===== config.mk =====
export PLATFORM = ihp-sg13g2
export DESIGN_NAME = lu_acc
export DESIGN_NICKNAME = d
export VERILOG_FILES = /design/src/rtl/lu_acc.sv
export SDC_FILE = /design/constraint.sdc
export NUM_CORES = 1
export LEC_CHECK = 0
export ABC_CLOCK_PERIOD_IN_PS = 1400
export BUFFER_PORTS_ARGS = -buffer_cell sg13g2_buf_2
export CAP_MARGIN = 10
export CELL_PAD_IN_SITES_DETAIL_PLACEMENT = 1
export CELL_PAD_IN_SITES_GLOBAL_PLACEMENT = 2
export CORE_MARGIN = 20
export CORE_UTILIZATION = 36
export DETAILED_ROUTE_END_ITERATION = 10
export GPL_ROUTABILITY_DRIVEN = 0
export PLACE_DENSITY = 0.91
export SETUP_SLACK_MARGIN = 0.3
export SYNTH_ARGS = -nofsm -noshare
export SYNTH_HDL_FRONTEND = slang
export SYNTH_SLANG_ARGS = --single-unit
export TNS_END_PERCENT = 50

===== constraint.sdc =====
create_clock -name clk -period 1.4 [get_ports clk]
set_input_delay 0.21 -clock clk [delete_from_list [all_inputs] [get_ports clk]]
set_output_delay 0.21 -clock clk [all_outputs]
set_load 0.02 [all_outputs]

===== src/rtl/lu_acc.sv =====
// lu_acc: evaluates a per-point logic function over set-coverage bits and
// counts hits across a fixed-length frame, handing the count off on ack.
module lu_acc #(
   parameter int SET_NUM   = 3,
   parameter int FRAME_LEN = 64,
   parameter int CNT_W     = 7
) (
   input  logic               clk,
   input  logic               rst,
   input  logic               start_i,
   input  logic [2:0]         mode_i,
   input  logic               pt_valid_i,
   input  logic [SET_NUM-1:0] covered_i,
   output logic               hit_valid_o,
   output logic               hit_o,
   output logic               done_o,
   output logic [CNT_W-1:0]   count_o,
   input  logic               ack_i,
   output logic               busy_o
);
   localparam int PW = FRAME_LEN > 1 ? $clog2(FRAME_LEN) : 1;
   localparam logic [PW-1:0] LAST = PW'(FRAME_LEN - 1);

   if ((2 ** CNT_W) <= FRAME_LEN) begin : g_cnt_w_too_small
      $error("lu_acc: CNT_W cannot hold FRAME_LEN hits");
   end

   typedef enum logic [1:0] {IDLE, ACCUM, DONE} state_t;

   state_t           state_q, state_d;
   logic [2:0]       mode_q, mode_d;
   logic [CNT_W-1:0] count_q, count_d;
   logic [PW-1:0]    pt_q, pt_d;
   logic             hit_q, hit_d, hit_valid_q, hit_valid_d;
   logic             done_q, done_d, busy_q, busy_d;
   logic             a, b, hit, acc;

   always_comb begin
      a   = covered_i[SET_NUM-1];
      b   = covered_i[SET_NUM-2];
      hit = mode_q == 3'd1 ? a :
            mode_q == 3'd2 ? a & b :
            mode_q == 3'd3 ? a ^ b :
            mode_q == 3'd4 ? (|covered_i) & ~(&covered_i) :
            mode_q == 3'd5 ? &covered_i :
            mode_q == 3'd6 ? $onehot(covered_i) : 1'b0;
      acc     = state_q == ACCUM && pt_valid_i;
      state_d = state_q;
      mode_d  = mode_q;
      count_d = count_q;
      pt_d    = pt_q;
      if (state_q == IDLE && start_i) begin
         state_d = ACCUM;
         mode_d  = mode_i;
         count_d = '0;
         pt_d    = '0;
      end
      if (acc) begin
         pt_d    = pt_q + 1'b1;
         // saturate instead of wrapping
         count_d = hit && count_q != '1 ? count_q + 1'b1 : count_q;
         if (pt_q == LAST) state_d = DONE;
      end
      if (state_q == DONE && ack_i) state_d = IDLE;
      hit_valid_d = acc;
      hit_d       = acc && hit;
      done_d      = state_d == DONE;
      busy_d      = state_d == ACCUM;
   end

   always_ff @(posedge clk) begin
      if (rst) begin
         state_q     <= IDLE;
         mode_q      <= '0;
         count_q     <= '0;
         pt_q        <= '0;
         hit_q       <= 1'b0;
         hit_valid_q <= 1'b0;
         done_q      <= 1'b0;
         busy_q      <= 1'b0;
      end else begin
         state_q     <= state_d;
         mode_q      <= mode_d;
         count_q     <= count_d;
         pt_q        <= pt_d;
         hit_q       <= hit_d;
         hit_valid_q <= hit_valid_d;
         done_q      <= done_d;
         busy_q      <= busy_d;
      end
   end

   assign hit_o       = hit_q;
   assign hit_valid_o = hit_valid_q;
   assign done_o      = done_q;
   assign busy_o      = busy_q;
   assign count_o     = count_q;
endmodule

# Yosys cells after proc, flatten, opt, wreduce, memory -nomap -nowiden

Cells that the tools add are included.

Add/subtract/negate cells: 4
Equality and inequality tests: 14
Muxes and demuxes: 15
Bitwise operators: 4
Reduce and logical (&&, ||, !) cells: 10

Operator list:

| kind                                                                    | number |
|---|---|
| 7-bit two-way mux                                                       | 3 |
| 6-bit two-way mux                                                       | 2 |
| 3-bit == test, second input constant                                    | 3 |
| 2-bit two-way mux                                                       | 4 |
| 7-bit by 1-bit adder with 7-bit output, second input constant           | 1 |
| 7-bit inequality test, second input constant                            | 1 |
| 6-bit by 1-bit adder with 6-bit output, second input constant           | 1 |
| 2-bit by 1-bit == test with 1-bit output, second input constant         | 3 |
| 3-bit by 2-bit == test with 1-bit output, second input constant         | 2 |
| 6-bit == test, second input constant                                    | 1 |
| 1-bit two-way mux                                                       | 6 |
| 1-bit logical AND                                                       | 5 |
| 2-bit == test, second input constant                                    | 2 |
| 3-bit by 1-bit == test with 1-bit output, second input constant         | 1 |
| 3-bit AND reduction                                                     | 1 |
| 3-bit OR reduction                                                      | 1 |
| 1-bit by 1-bit adder with 2-bit output                                  | 1 |
| 2-bit by 1-bit adder with 2-bit output                                  | 1 |
| 1-bit AND                                                               | 2 |
| 2-bit zero test                                                         | 1 |
| 2-bit by 1-bit inequality test with 1-bit output, second input constant | 1 |
| 2-bit AND reduction                                                     | 1 |
| 2-bit nonzero test                                                      | 1 |
| 1-bit inverter                                                          | 1 |
| 1-bit bitwise XOR                                                       | 1 |

Bits in registers: 22
Input port bits: 11

# Depth between registers and ports, before layout

Gate-level depths: netlist of run 1.

Depth after elaboration: 12
Mapped depth: 8
Depth with buffers taken out: 6

# Least setup slack after synthesis of run 1

No wires, ideal clock.

Path kind: register -> register
Start point: register count_q[0] (netlist: count_o[0])
End point: register count_q[4] (netlist: count_o[4])
Data arrival time: 0.999 ns
Data required time: 1.271 ns
Path slack: 0.272 ns
Cell stages (with the launch flop): 8
Buffers on the path: 1
Cells stage by stage: dfrbpq_1 -> and4_1 -> buf_2 -> nand4_1 -> a21oi_1 -> a21o_2 -> o21ai_1 -> o21ai_1

Cells in the longest elaborated chain, start to end: 4
Elaborated cells on any way between the ends: 7
Classes of those cells: add/sub (1); eq/ne (2); mux (2); reduce/logical (2)

Ends and longest elaborated chain:

| what                                                                                           | RTL line | text |
|---|---|---|
| start: declaration                                                                             | 32       | `logic [CNT_W-1:0] count_q, count_d;` |
| start signal: assignment                                                                       | 84       | `count_q <= count_d;` |
| parallel branches: the longest is 4 deep, another holds 7-bit by 1-bit adder with 7-bit output | --       |  |

Parallel ways; which one is timed is not known. The select of a mux whose other input is x is not followed.
A chain may end at the register's enable or synchronous reset.

# Worst setup path in the final report of run 1

Start point: register mode_q[2]
End point: register count_q[5] (netlist: count_o[5])

Cells in the longest elaborated chain, start to end: 10
Elaborated cells on any way between the ends: 15
Classes of those cells: eq/ne (7); mux (6); reduce/logical (2)

Ends and longest elaborated chain:

| what                                                                  | RTL line | text |
|---|---|---|
| start: declaration                                                    | 31       | `logic [2:0] mode_q, mode_d;` |
| start signal: assignment                                              | 83       | `mode_q <= mode_d;` |
| 3-bit == test                                                         | 46       | `mode_q == 3'd6 ? $onehot(covered_i) : 1'b0;` |
| 1-bit two-way mux                                                     | 46       |  |
| 1-bit two-way mux                                                     | 45       | `mode_q == 3'd5 ? &covered_i :` |
| 1-bit two-way mux                                                     | 44       | `mode_q == 3'd4 ? (\|covered_i) & ~(&covered_i) :` |
| 1-bit two-way mux                                                     | 43       | `mode_q == 3'd3 ? a ^ b :` |
| 1-bit two-way mux                                                     | 42       | `mode_q == 3'd2 ? a & b :` |
| 1-bit two-way mux (*)                                                 | 41       | `hit = mode_q == 3'd1 ? a :` |
| 1-bit logical AND (*)                                                 | 61       | `count_d = hit && count_q != '1 ? count_q + 1'b1 : count_q;` |
| 2-bit by 1-bit inequality test with 1-bit output (no source line) (*) | --       |  |
| 2-bit AND reduction (no source line) (*)                              | --       |  |

Every way passes the cells marked *; elsewhere a longest branch is shown, timed or not.

==> impl_summary.txt, run 1 <==
----------------------------------------------------
[Placed design]
  Number of instances in the placed design ... 179
  Dpl hpwl ... 3100 um
  Port Buffer Count ... 21

[Setup path]
  Start-to-end type of the worst setup path ... reg -> reg
  Crit start category ... flop
  Most Frequent Cell on Critical Path ... sg13g2_o21ai_1
  Data required time at the worst endpoint ... 1470 ps
  Worst path bufs/invs ... 1
  Endpoint kind of the worst setup timing path ... flop
  Kind of cell adding the most delay to the critical path ... compound AO/OA/AOI/OAI gates
  Critical Path Fanout Max ... 6
  Cell-by-cell listing of the critical path ... nor2b_2 -> a221oi_1 -> or3_1 -> buf_1 -> a21o_2 -> o21ai_1 -> o21ai_1
  Cell depth of the worst setup path ... 7
  Cell depth of the worst flop-to-flop path ... 7
  CP max-delay cell ... sg13g2_dfrbpq_2
  Delay of the slowest cell on the worst path ... 220 ps
  CP arrival ... 1200 ps

[Power]
  Final total power ... 1.269 mW
  Clock network fraction of design power ... 23.1%
  Power per unit of standard cell area ... 461.1 mW/mm^2
  Worst ir drop on vdd ... 0.004100 V
  Combinational fraction of design power ... 8.3%
  Leakage power figure ... 163.5 nW
  Reported net switching power ... 0.2158 mW
  Switching Share ... 17.01%
  Internal power component ... 1.053 mW
  Register share of total power ... 68.7%

[Synthesis]
  Share of the yosys chip area belonging to registers ... 49.50%
  FF+latch count, synth ... 22
  Number of synthesis warnings ... 1
  Top-area cell type share of the netlist area ... 49.50%
  Largest area contributor in the synthesized netlist ... sg13g2_dfrbpq_1
  Area contributors post-synth ... sg13g2_dfrbpq_1, sg13g2_o21ai_1, sg13g2_nor2_1, sg13g2_a21oi_1, sg13g2_nand3b_1
  Post-Syn Instances ... 138
  Mean instance size in the synthesized netlist ... 15.78 sq um
  Count of unique library cells instantiated by Yosys ... 32
  Post-synthesis cell area ... 0.002177 sq mm

[Die]
  Die area ... 0.01387 sq mm
  Height of the die ... 117.8 um
  Io pins ... 22
  Standard-cell rows ... 19
  Total number of tap cells ... 0
  Core outline area ... 0.005550 sq mm
  Effective utilization at floorplan ... 39.23%
  Horizontal die dimension ... 117.8 um

[STA]
  Hold slack final ... 181.3 ps
  Worst-case clock skew ... 5.355 ps
  RSZ-0062 raised after global routing ... yes
  Share of the cycle needed by the critical path after routing ... 80.73%
  Final setup vio count ... 0
  Achievable clock frequency ... 0.8848 GHz
  Total count of hold-check failures in the final report ... 0
  Pins over their fanout limit ... 0
  Slew Limit Fails ... 0
  Worst-case headroom to the max-slew limit ... 91.29%
  Minimum clock period after layout ... 1130 ps
  Post-route setup TNS ... 0 ps
  Worst-Margin Slew ... 218.5 ps

[Global routing]
  Total overflow reported by the global router ... 0
  Tot GR Track Use ... 4.508%
  Via count of the first global-routing pass ... 1150
  Global-route wire length before repair ... 6933 um
  Maximum number of pins on one net before global-route repair ... 9
  Number of antenna violations at the first check in global routing ... 0

[Final layout]
  FF/Latch Area ... 0.001087 sq mm
  Share of post-route cells with drive strength above 1 ... 21.26%
  Non-filler cells, final ... 207
  Diodes inserted ... 0
  Footprint of the multi-input gates ... 0.001018 sq mm
  Final design utilization ... 49.59%
  Filler instances ... 404
  Final layout net count ... 217
  Post-synthesis to final-layout area growth ... 26.42%

[Drt]
  DRC viols ... 0
  Number of iterations in the first detailed-routing pass ... 4
  Vias ... 1130
  1st-iter DRT viols ... 50
  Average via count per standard cell ... 5.459
  WL final ... 4339 um
  Detailed-route wire length per cell ... 20.96 um
  Remaining antenna violation count after routing ... 0

[Min path]
  Number of instances on the worst hold path ... 2
  Min-delay worst type ... in -> reg

[Run]
  Count of max-cap constraint violations ... 0

[Clocking]
  Clock latency reported for the late side of the worst-skew pair ... 200 ps
  Clock root cell ... sg13g2_buf_4
  TritonCTS buffer count ... 5
  CTS HTree Levels ... 2
  Number of hold buffers added after CTS ... 0
  Clock tree from TritonCTS ... built
  Maximum buffer depth of the clock tree ... 2
  CTS clk-pin slew, worst paths ... 50 ps
  Count of clock tree sinks ... 22

[Outcome]
  Result of the run ... completed

----------------------------------------------------
kinds of logic after synthesis:
family,Yosys count,synth area share [%]
compound gates,40,18.25
buf+inv,11,4.000
xor+xnor,1,0.6667
simple gates,63,27.25
flops,22,49.50
other cells,1,0.3333
area by class of cell:
| type | count | share of cell area (%) |
|---|---|---|
| clock buffers | 6 | 2.900 |
| clock inverters | 2 | 0.3955 |
| inverters | 7 | 1.384 |
| multi-input cells | 104 | 36.98 |
| flip-flops and latches | 22 | 39.49 |
| tie cells | 22 | 5.801 |
| repair buffers | 44 | 13.05 |
repair_timing:
action,4_1_cts,5_1_grt
pin swaps,10,11
setup endpoints to repair,8,16
gates resized for setup,5,3
setup buffers,9,11
registers in the layout (all words and copies together) (netlist names):
| register | flops |
|---|---|
| busy_o | 1 |
| mode_q | 3 |
| done_o | 1 |
| hit_valid_o | 1 |
| count_o | 7 |
| pt_q | 6 |
| state_q | 2 |
| hit_o | 1 |
stage by stage:
step / setup slack (ps) / instance area (sq um)
after floorplan: 321.9 / 2333
after global placement: 213.4 / 2497
after detailed placement: 160.4 / 2497
after CTS: 273.0 / 2664
after global routing: 180.2 / 2752
final: 269.8 / 2752
synth_stat cells:
| cell | instances |
|---|---|
| sg13g2_a21o_1 | 1 |
| sg13g2_a21o_2 | 1 |
| sg13g2_a21oi_1 | 15 |
| sg13g2_a221oi_1 | 4 |
| sg13g2_a22oi_1 | 2 |
| sg13g2_and2_1 | 2 |
| sg13g2_and2_2 | 1 |
| sg13g2_and3_2 | 1 |
| sg13g2_and4_1 | 1 |
| sg13g2_buf_1 | 1 |
| sg13g2_buf_2 | 2 |
| sg13g2_buf_8 | 1 |
| sg13g2_dfrbpq_1 | 22 |
| sg13g2_inv_1 | 7 |
| sg13g2_nand2_1 | 8 |
| sg13g2_nand2b_1 | 5 |
| sg13g2_nand2b_2 | 3 |
| sg13g2_nand3_1 | 2 |
| sg13g2_nand3b_1 | 6 |
| sg13g2_nand4_1 | 3 |
| sg13g2_nor2_1 | 19 |
| sg13g2_nor2_2 | 1 |
| sg13g2_nor2b_1 | 4 |
| sg13g2_nor2b_2 | 1 |
| sg13g2_nor3_1 | 2 |
| sg13g2_nor4_1 | 1 |
| sg13g2_o21ai_1 | 17 |
| sg13g2_or2_1 | 1 |
| sg13g2_or3_1 | 1 |
| sg13g2_or4_1 | 1 |
| sg13g2_tiehi | 1 |
| sg13g2_xnor2_1 | 1 |
routing by layer:
layer	global-route usage [%]	vias to the layer above	part of all wire, %	routed length [um]
Metal1	-	615	-	-
Metal2	12.15	503	58	2530
Metal3	6.598	12	41	1772
Metal4	0	0	0.83	36
Metal5	0	-	0	0
power by group through the flow:
stage               registers (mW)  logic, mW  clock network, mW
floorplan                    0.882     0.0624                  0
global placement             0.881     0.0881                  0
detailed placement           0.881     0.0908                  0
CTS                          0.870     0.0976              0.310
global route                 0.871      0.117              0.329
finish                       0.871      0.105              0.293
layout by cell type (no fill, tap or decap):
cell type / n
sg13g2_dfrbpq_2: 5
sg13g2_nand2_2: 1
sg13g2_a21o_1: 1
sg13g2_nor3_1: 2
sg13g2_a21oi_1: 15
sg13g2_and4_2: 1
sg13g2_dfrbpq_1: 17
sg13g2_nand3_1: 2
sg13g2_and2_1: 2
sg13g2_buf_2: 22
sg13g2_nor2b_1: 3
sg13g2_nand2b_2: 3
sg13g2_nor2_2: 2
sg13g2_or4_1: 1
sg13g2_nand2b_1: 5
sg13g2_nor4_1: 1
sg13g2_buf_4: 5
sg13g2_nor2b_2: 2
sg13g2_nand2_1: 7
sg13g2_nand3b_1: 6
sg13g2_tiehi: 22
sg13g2_o21ai_1: 17
sg13g2_a22oi_1: 2
sg13g2_inv_1: 9
sg13g2_and3_2: 1
sg13g2_buf_1: 23
sg13g2_or3_1: 1
sg13g2_xnor2_1: 1
sg13g2_or2_1: 1
sg13g2_and2_2: 1
sg13g2_nor2_1: 18
sg13g2_a21o_2: 1
sg13g2_a221oi_1: 4
sg13g2_nand4_1: 3
worst register-to-register path, stage by stage, from the launching register on:
cell             delay [ps]
sg13g2_dfrbpq_2         220
sg13g2_nor2b_2          110
sg13g2_a221oi_1          80
sg13g2_or3_1            160
sg13g2_buf_1             70
sg13g2_a21o_2           170
sg13g2_o21ai_1          120
sg13g2_o21ai_1           70
path summary, 6_finish.rpt:
| kind | slack (ps) | to | from |
|---|---|---|---|
| max | 270 | count_o[5]$_SDFFE_PP0P_ | mode_q[2]$_SDFFE_PP0P_ |
| min | 180 | pt_q[5]$_SDFFE_PP0P_ | rst |
| max reg2reg | 270 | count_o[5]$_SDFFE_PP0P_ | mode_q[2]$_SDFFE_PP0P_ |
| min reg2reg | 320 | pt_q[3]$_SDFFE_PP0P_ | pt_q[3]$_SDFFE_PP0P_ |
No activity file was read; power rests on OpenSTA's default activity.
==> run 2: changes to the inputs <==
ABC_CLOCK_PERIOD_IN_PS = 1160   (was 1400)
clock period = 1.16 ns   (was 1.4 ns; I/O delays follow)
==> run 2 against run 1 <==
  * Core utilization is 2.8 points higher
  * Design area rose by 5.7%
  * Clock skew grew 3.3 ps
  * Sequential power increased by 21%
  * Register-to-register slack worse by 250 ps
  * Global-route usage rose by 0.051 points
  * First-iteration DRC count grew 52%
  * Worst hold slack worse by 26 ps
  * Clock-buffer cell count unchanged
==> impl_summary.txt, run 2 (synthesis gave the netlist of run 1 again) <==
----------------------------------------------------
[Clocking]
  TritonCTS buffer count ... 5
  Clock tree from TritonCTS ... built
  Clock root cell ... sg13g2_buf_4
  Count of clock tree sinks ... 22
  CTS HTree Levels ... 2
  Maximum buffer depth of the clock tree ... 2
  Number of hold buffers added after CTS ... 0
  Clock latency reported for the late side of the worst-skew pair ... 190 ps
  CTS clk-pin slew, worst paths ... 40 ps

[Global routing]
  Total overflow reported by the global router ... 0
  Via count of the first global-routing pass ... 1107
  Number of antenna violations at the first check in global routing ... 0
  Maximum number of pins on one net before global-route repair ... 9
  Tot GR Track Use ... 4.559%
  Global-route wire length before repair ... 6976 um

[Setup path]
  Launching element of the worst setup path ... mode_q[2]$_SDFFE_PP0P_
  Start-to-end type of the worst setup path ... reg -> reg
  Launching point of the worst reg2reg path ... mode_q[2]$_SDFFE_PP0P_
  Capture instance of the worst register-to-register path ... count_o[3]$_SDFFE_PP0P_
  Kind of cell adding the most delay to the critical path ... simple AND/OR/NAND/NOR gates
  Crit start category ... flop
  Cell-by-cell listing of the critical path ... nor2b_2 -> a221oi_1 -> or3_1 -> and2_2 -> or4_1 -> a221oi_1
  Cell depth of the worst flop-to-flop path ... 6
  Slack of the worst reg-to-reg path ... 20 ps
  Most Frequent Cell on Critical Path ... sg13g2_a221oi_1
  Delay of the slowest cell on the worst path ... 220 ps
  Data required time at the worst endpoint ... 1200 ps
  Critical Path Fanout Max ... 6
  Endpoint kind of the worst setup timing path ... flop
  Worst path bufs/invs ... 0
  CP arrival ... 1180 ps
  CP max-delay cell ... sg13g2_dfrbpq_2

[STA]
  Worst-Margin Slew ... 201.9 ps
  Worst-case clock skew ... 8.701 ps
  Share of the cycle needed by the critical path after routing ... 97.94%
  Hold slack final ... 155.3 ps
  Total count of hold-check failures in the final report ... 0
  Minimum clock period after layout ... 1136 ps
  Worst-case headroom to the max-slew limit ... 91.95%
  Slew Limit Fails ... 0
  RSZ-0062 raised after global routing ... yes
  Final setup vio count ... 0
  Pins over their fanout limit ... 0
  Achievable clock frequency ... 0.8802 GHz

[Drt]
  Vias ... 1128
  Detailed-route wire length per cell ... 22.67 um
  Number of iterations in the first detailed-routing pass ... 4
  Average via count per standard cell ... 5.346
  WL final ... 4783 um
  DRC viols ... 0
  Remaining antenna violation count after routing ... 0
  1st-iter DRT viols ... 76

[Power]
  Power per unit of standard cell area ... 530.2 mW/mm^2
  Leakage power figure ... 156.8 nW
  Register share of total power ... 68.3%
  Internal power component ... 1.281 mW
  Combinational fraction of design power ... 9.2%
  Worst ir drop on vdd ... 0.002734 V
  Reported net switching power ... 0.2612 mW
  Clock network fraction of design power ... 22.4%
  Switching Share ... 16.94%

[Die]
  Standard-cell rows ... 19
  Core outline area ... 0.005550 sq mm
  Die area ... 0.01387 sq mm
  Io pins ... 22
  Horizontal die dimension ... 117.8 um
  Effective utilization at floorplan ... 39.23%
  Height of the die ... 117.8 um
  Total number of tap cells ... 0

[Final layout]
  Max reg flops ... 7
  Diodes inserted ... 0
  Final design utilization ... 52.40%
  Footprint of the multi-input gates ... 0.001087 sq mm
  Share of post-route cells with drive strength above 1 ... 34.60%
  Filler instances ... 399
  Final non-filler cell area ... 0.002908 sq mm
  Post-synthesis to final-layout area growth ... 33.58%
  Final layout net count ... 221
  Most frequent cells in the layout ... sg13g2_buf_2, sg13g2_tiehi, sg13g2_buf_1
  Commonest non-fill, non-tap cell in the layout ... sg13g2_buf_2
  Non-filler cells, final ... 211
  FF/Latch Area ... 0.001100 sq mm

[Min path]
  Number of instances on the worst hold path ... 3
  Min-delay worst type ... in -> reg
  Hold path endpoint ... mode_q[2]$_SDFFE_PP0P_
  Launch instance of the worst min-delay path ... mode_i[2]

[Outcome]
  Result of the run ... completed

[Placed design]
  Area post-placement ... 0.002542 sq mm
  Number of instances in the placed design ... 184
  Dpl hpwl ... 3349 um
  Port Buffer Count ... 21

[Run]
  Count of max-cap constraint violations ... 0

----------------------------------------------------
## run 2: cell types whose count changed in the layout (fill, tap and decap cells not counted), moves of 6 or more
cell / before / now
sg13g2_a21oi_1: 15 / 9
sg13g2_a21oi_2: 0 / 6
sg13g2_buf_2: 22 / 29
sg13g2_dfrbpq_1: 17 / 10
sg13g2_dfrbpq_2: 5 / 12
## run 2: cell type report
type                            instances  area share, %
Clock buffer                            6          2.745
Clock inverter                          2         0.3743
Multi-Input combinational cell        104          37.37
Timing Repair Buffer                   48          14.91
Tie cell                               22          5.490
Sequential cell                        22          37.80
Inverter                                7          1.310
## run 2: timing repair
item                       4_1_cts  5_1_grt
pin swaps                        5       18
setup endpoints to repair       18       20
setup buffers                    8       11
resized for setup               14       19
## run 2: routing by layer
layer	vias to the layer above	wire, um	GRT usage [%]
Metal5	-	0	0
Metal4	0	48	0
Metal3	6	1745	6.187
Metal2	495	2989	12.94
Metal1	627	-	-
## run 2: worst max-delay path by stage
| stage | endpoint | slack [ps] | cells after the start |
|---|---|---|---|
| final | count_o[3]$_SDFFE_PP0P_ | 20 | 6 |
| after global placement | count_o[3]$_SDFFE_PP0P_ | 50 | 7 |
| after CTS | count_o[3]$_SDFFE_PP0P_ | 40 | 6 |
| after global routing | count_o[3]$_SDFFE_PP0P_ | -50 | 6 |
| after floorplan | count_o[4]$_SDFFE_PP0P_ | 130 | 7 |
| after detailed placement | count_o[3]$_SDFFE_PP0P_ | -20 | 7 |
## run 2: worst min-delay path: stages
cell,delay [ps]
sg13g2_buf_2,60
sg13g2_nand2_1,30
sg13g2_a21oi_1,50
## run 2: metrics by stage
step                setup TNS [ps]  setup WS, ps  total power, mW
CTS                              0         37.29            1.538
finish                           0         23.88            1.542
floorplan                        0         126.4            1.141
detailed placement          -21.23        -21.23            1.178
global route                -179.5        -51.68            1.599
global placement                 0         46.33            1.173
## run 2: power by group through the flow
stage               sequential, mW  combinational (mW)  clock (mW)
floorplan                     1.07              0.0757           0
global placement              1.06               0.109           0
detailed placement            1.06               0.113           0
CTS                           1.05               0.128       0.358
global route                  1.05               0.158       0.387
finish                        1.05               0.143       0.346
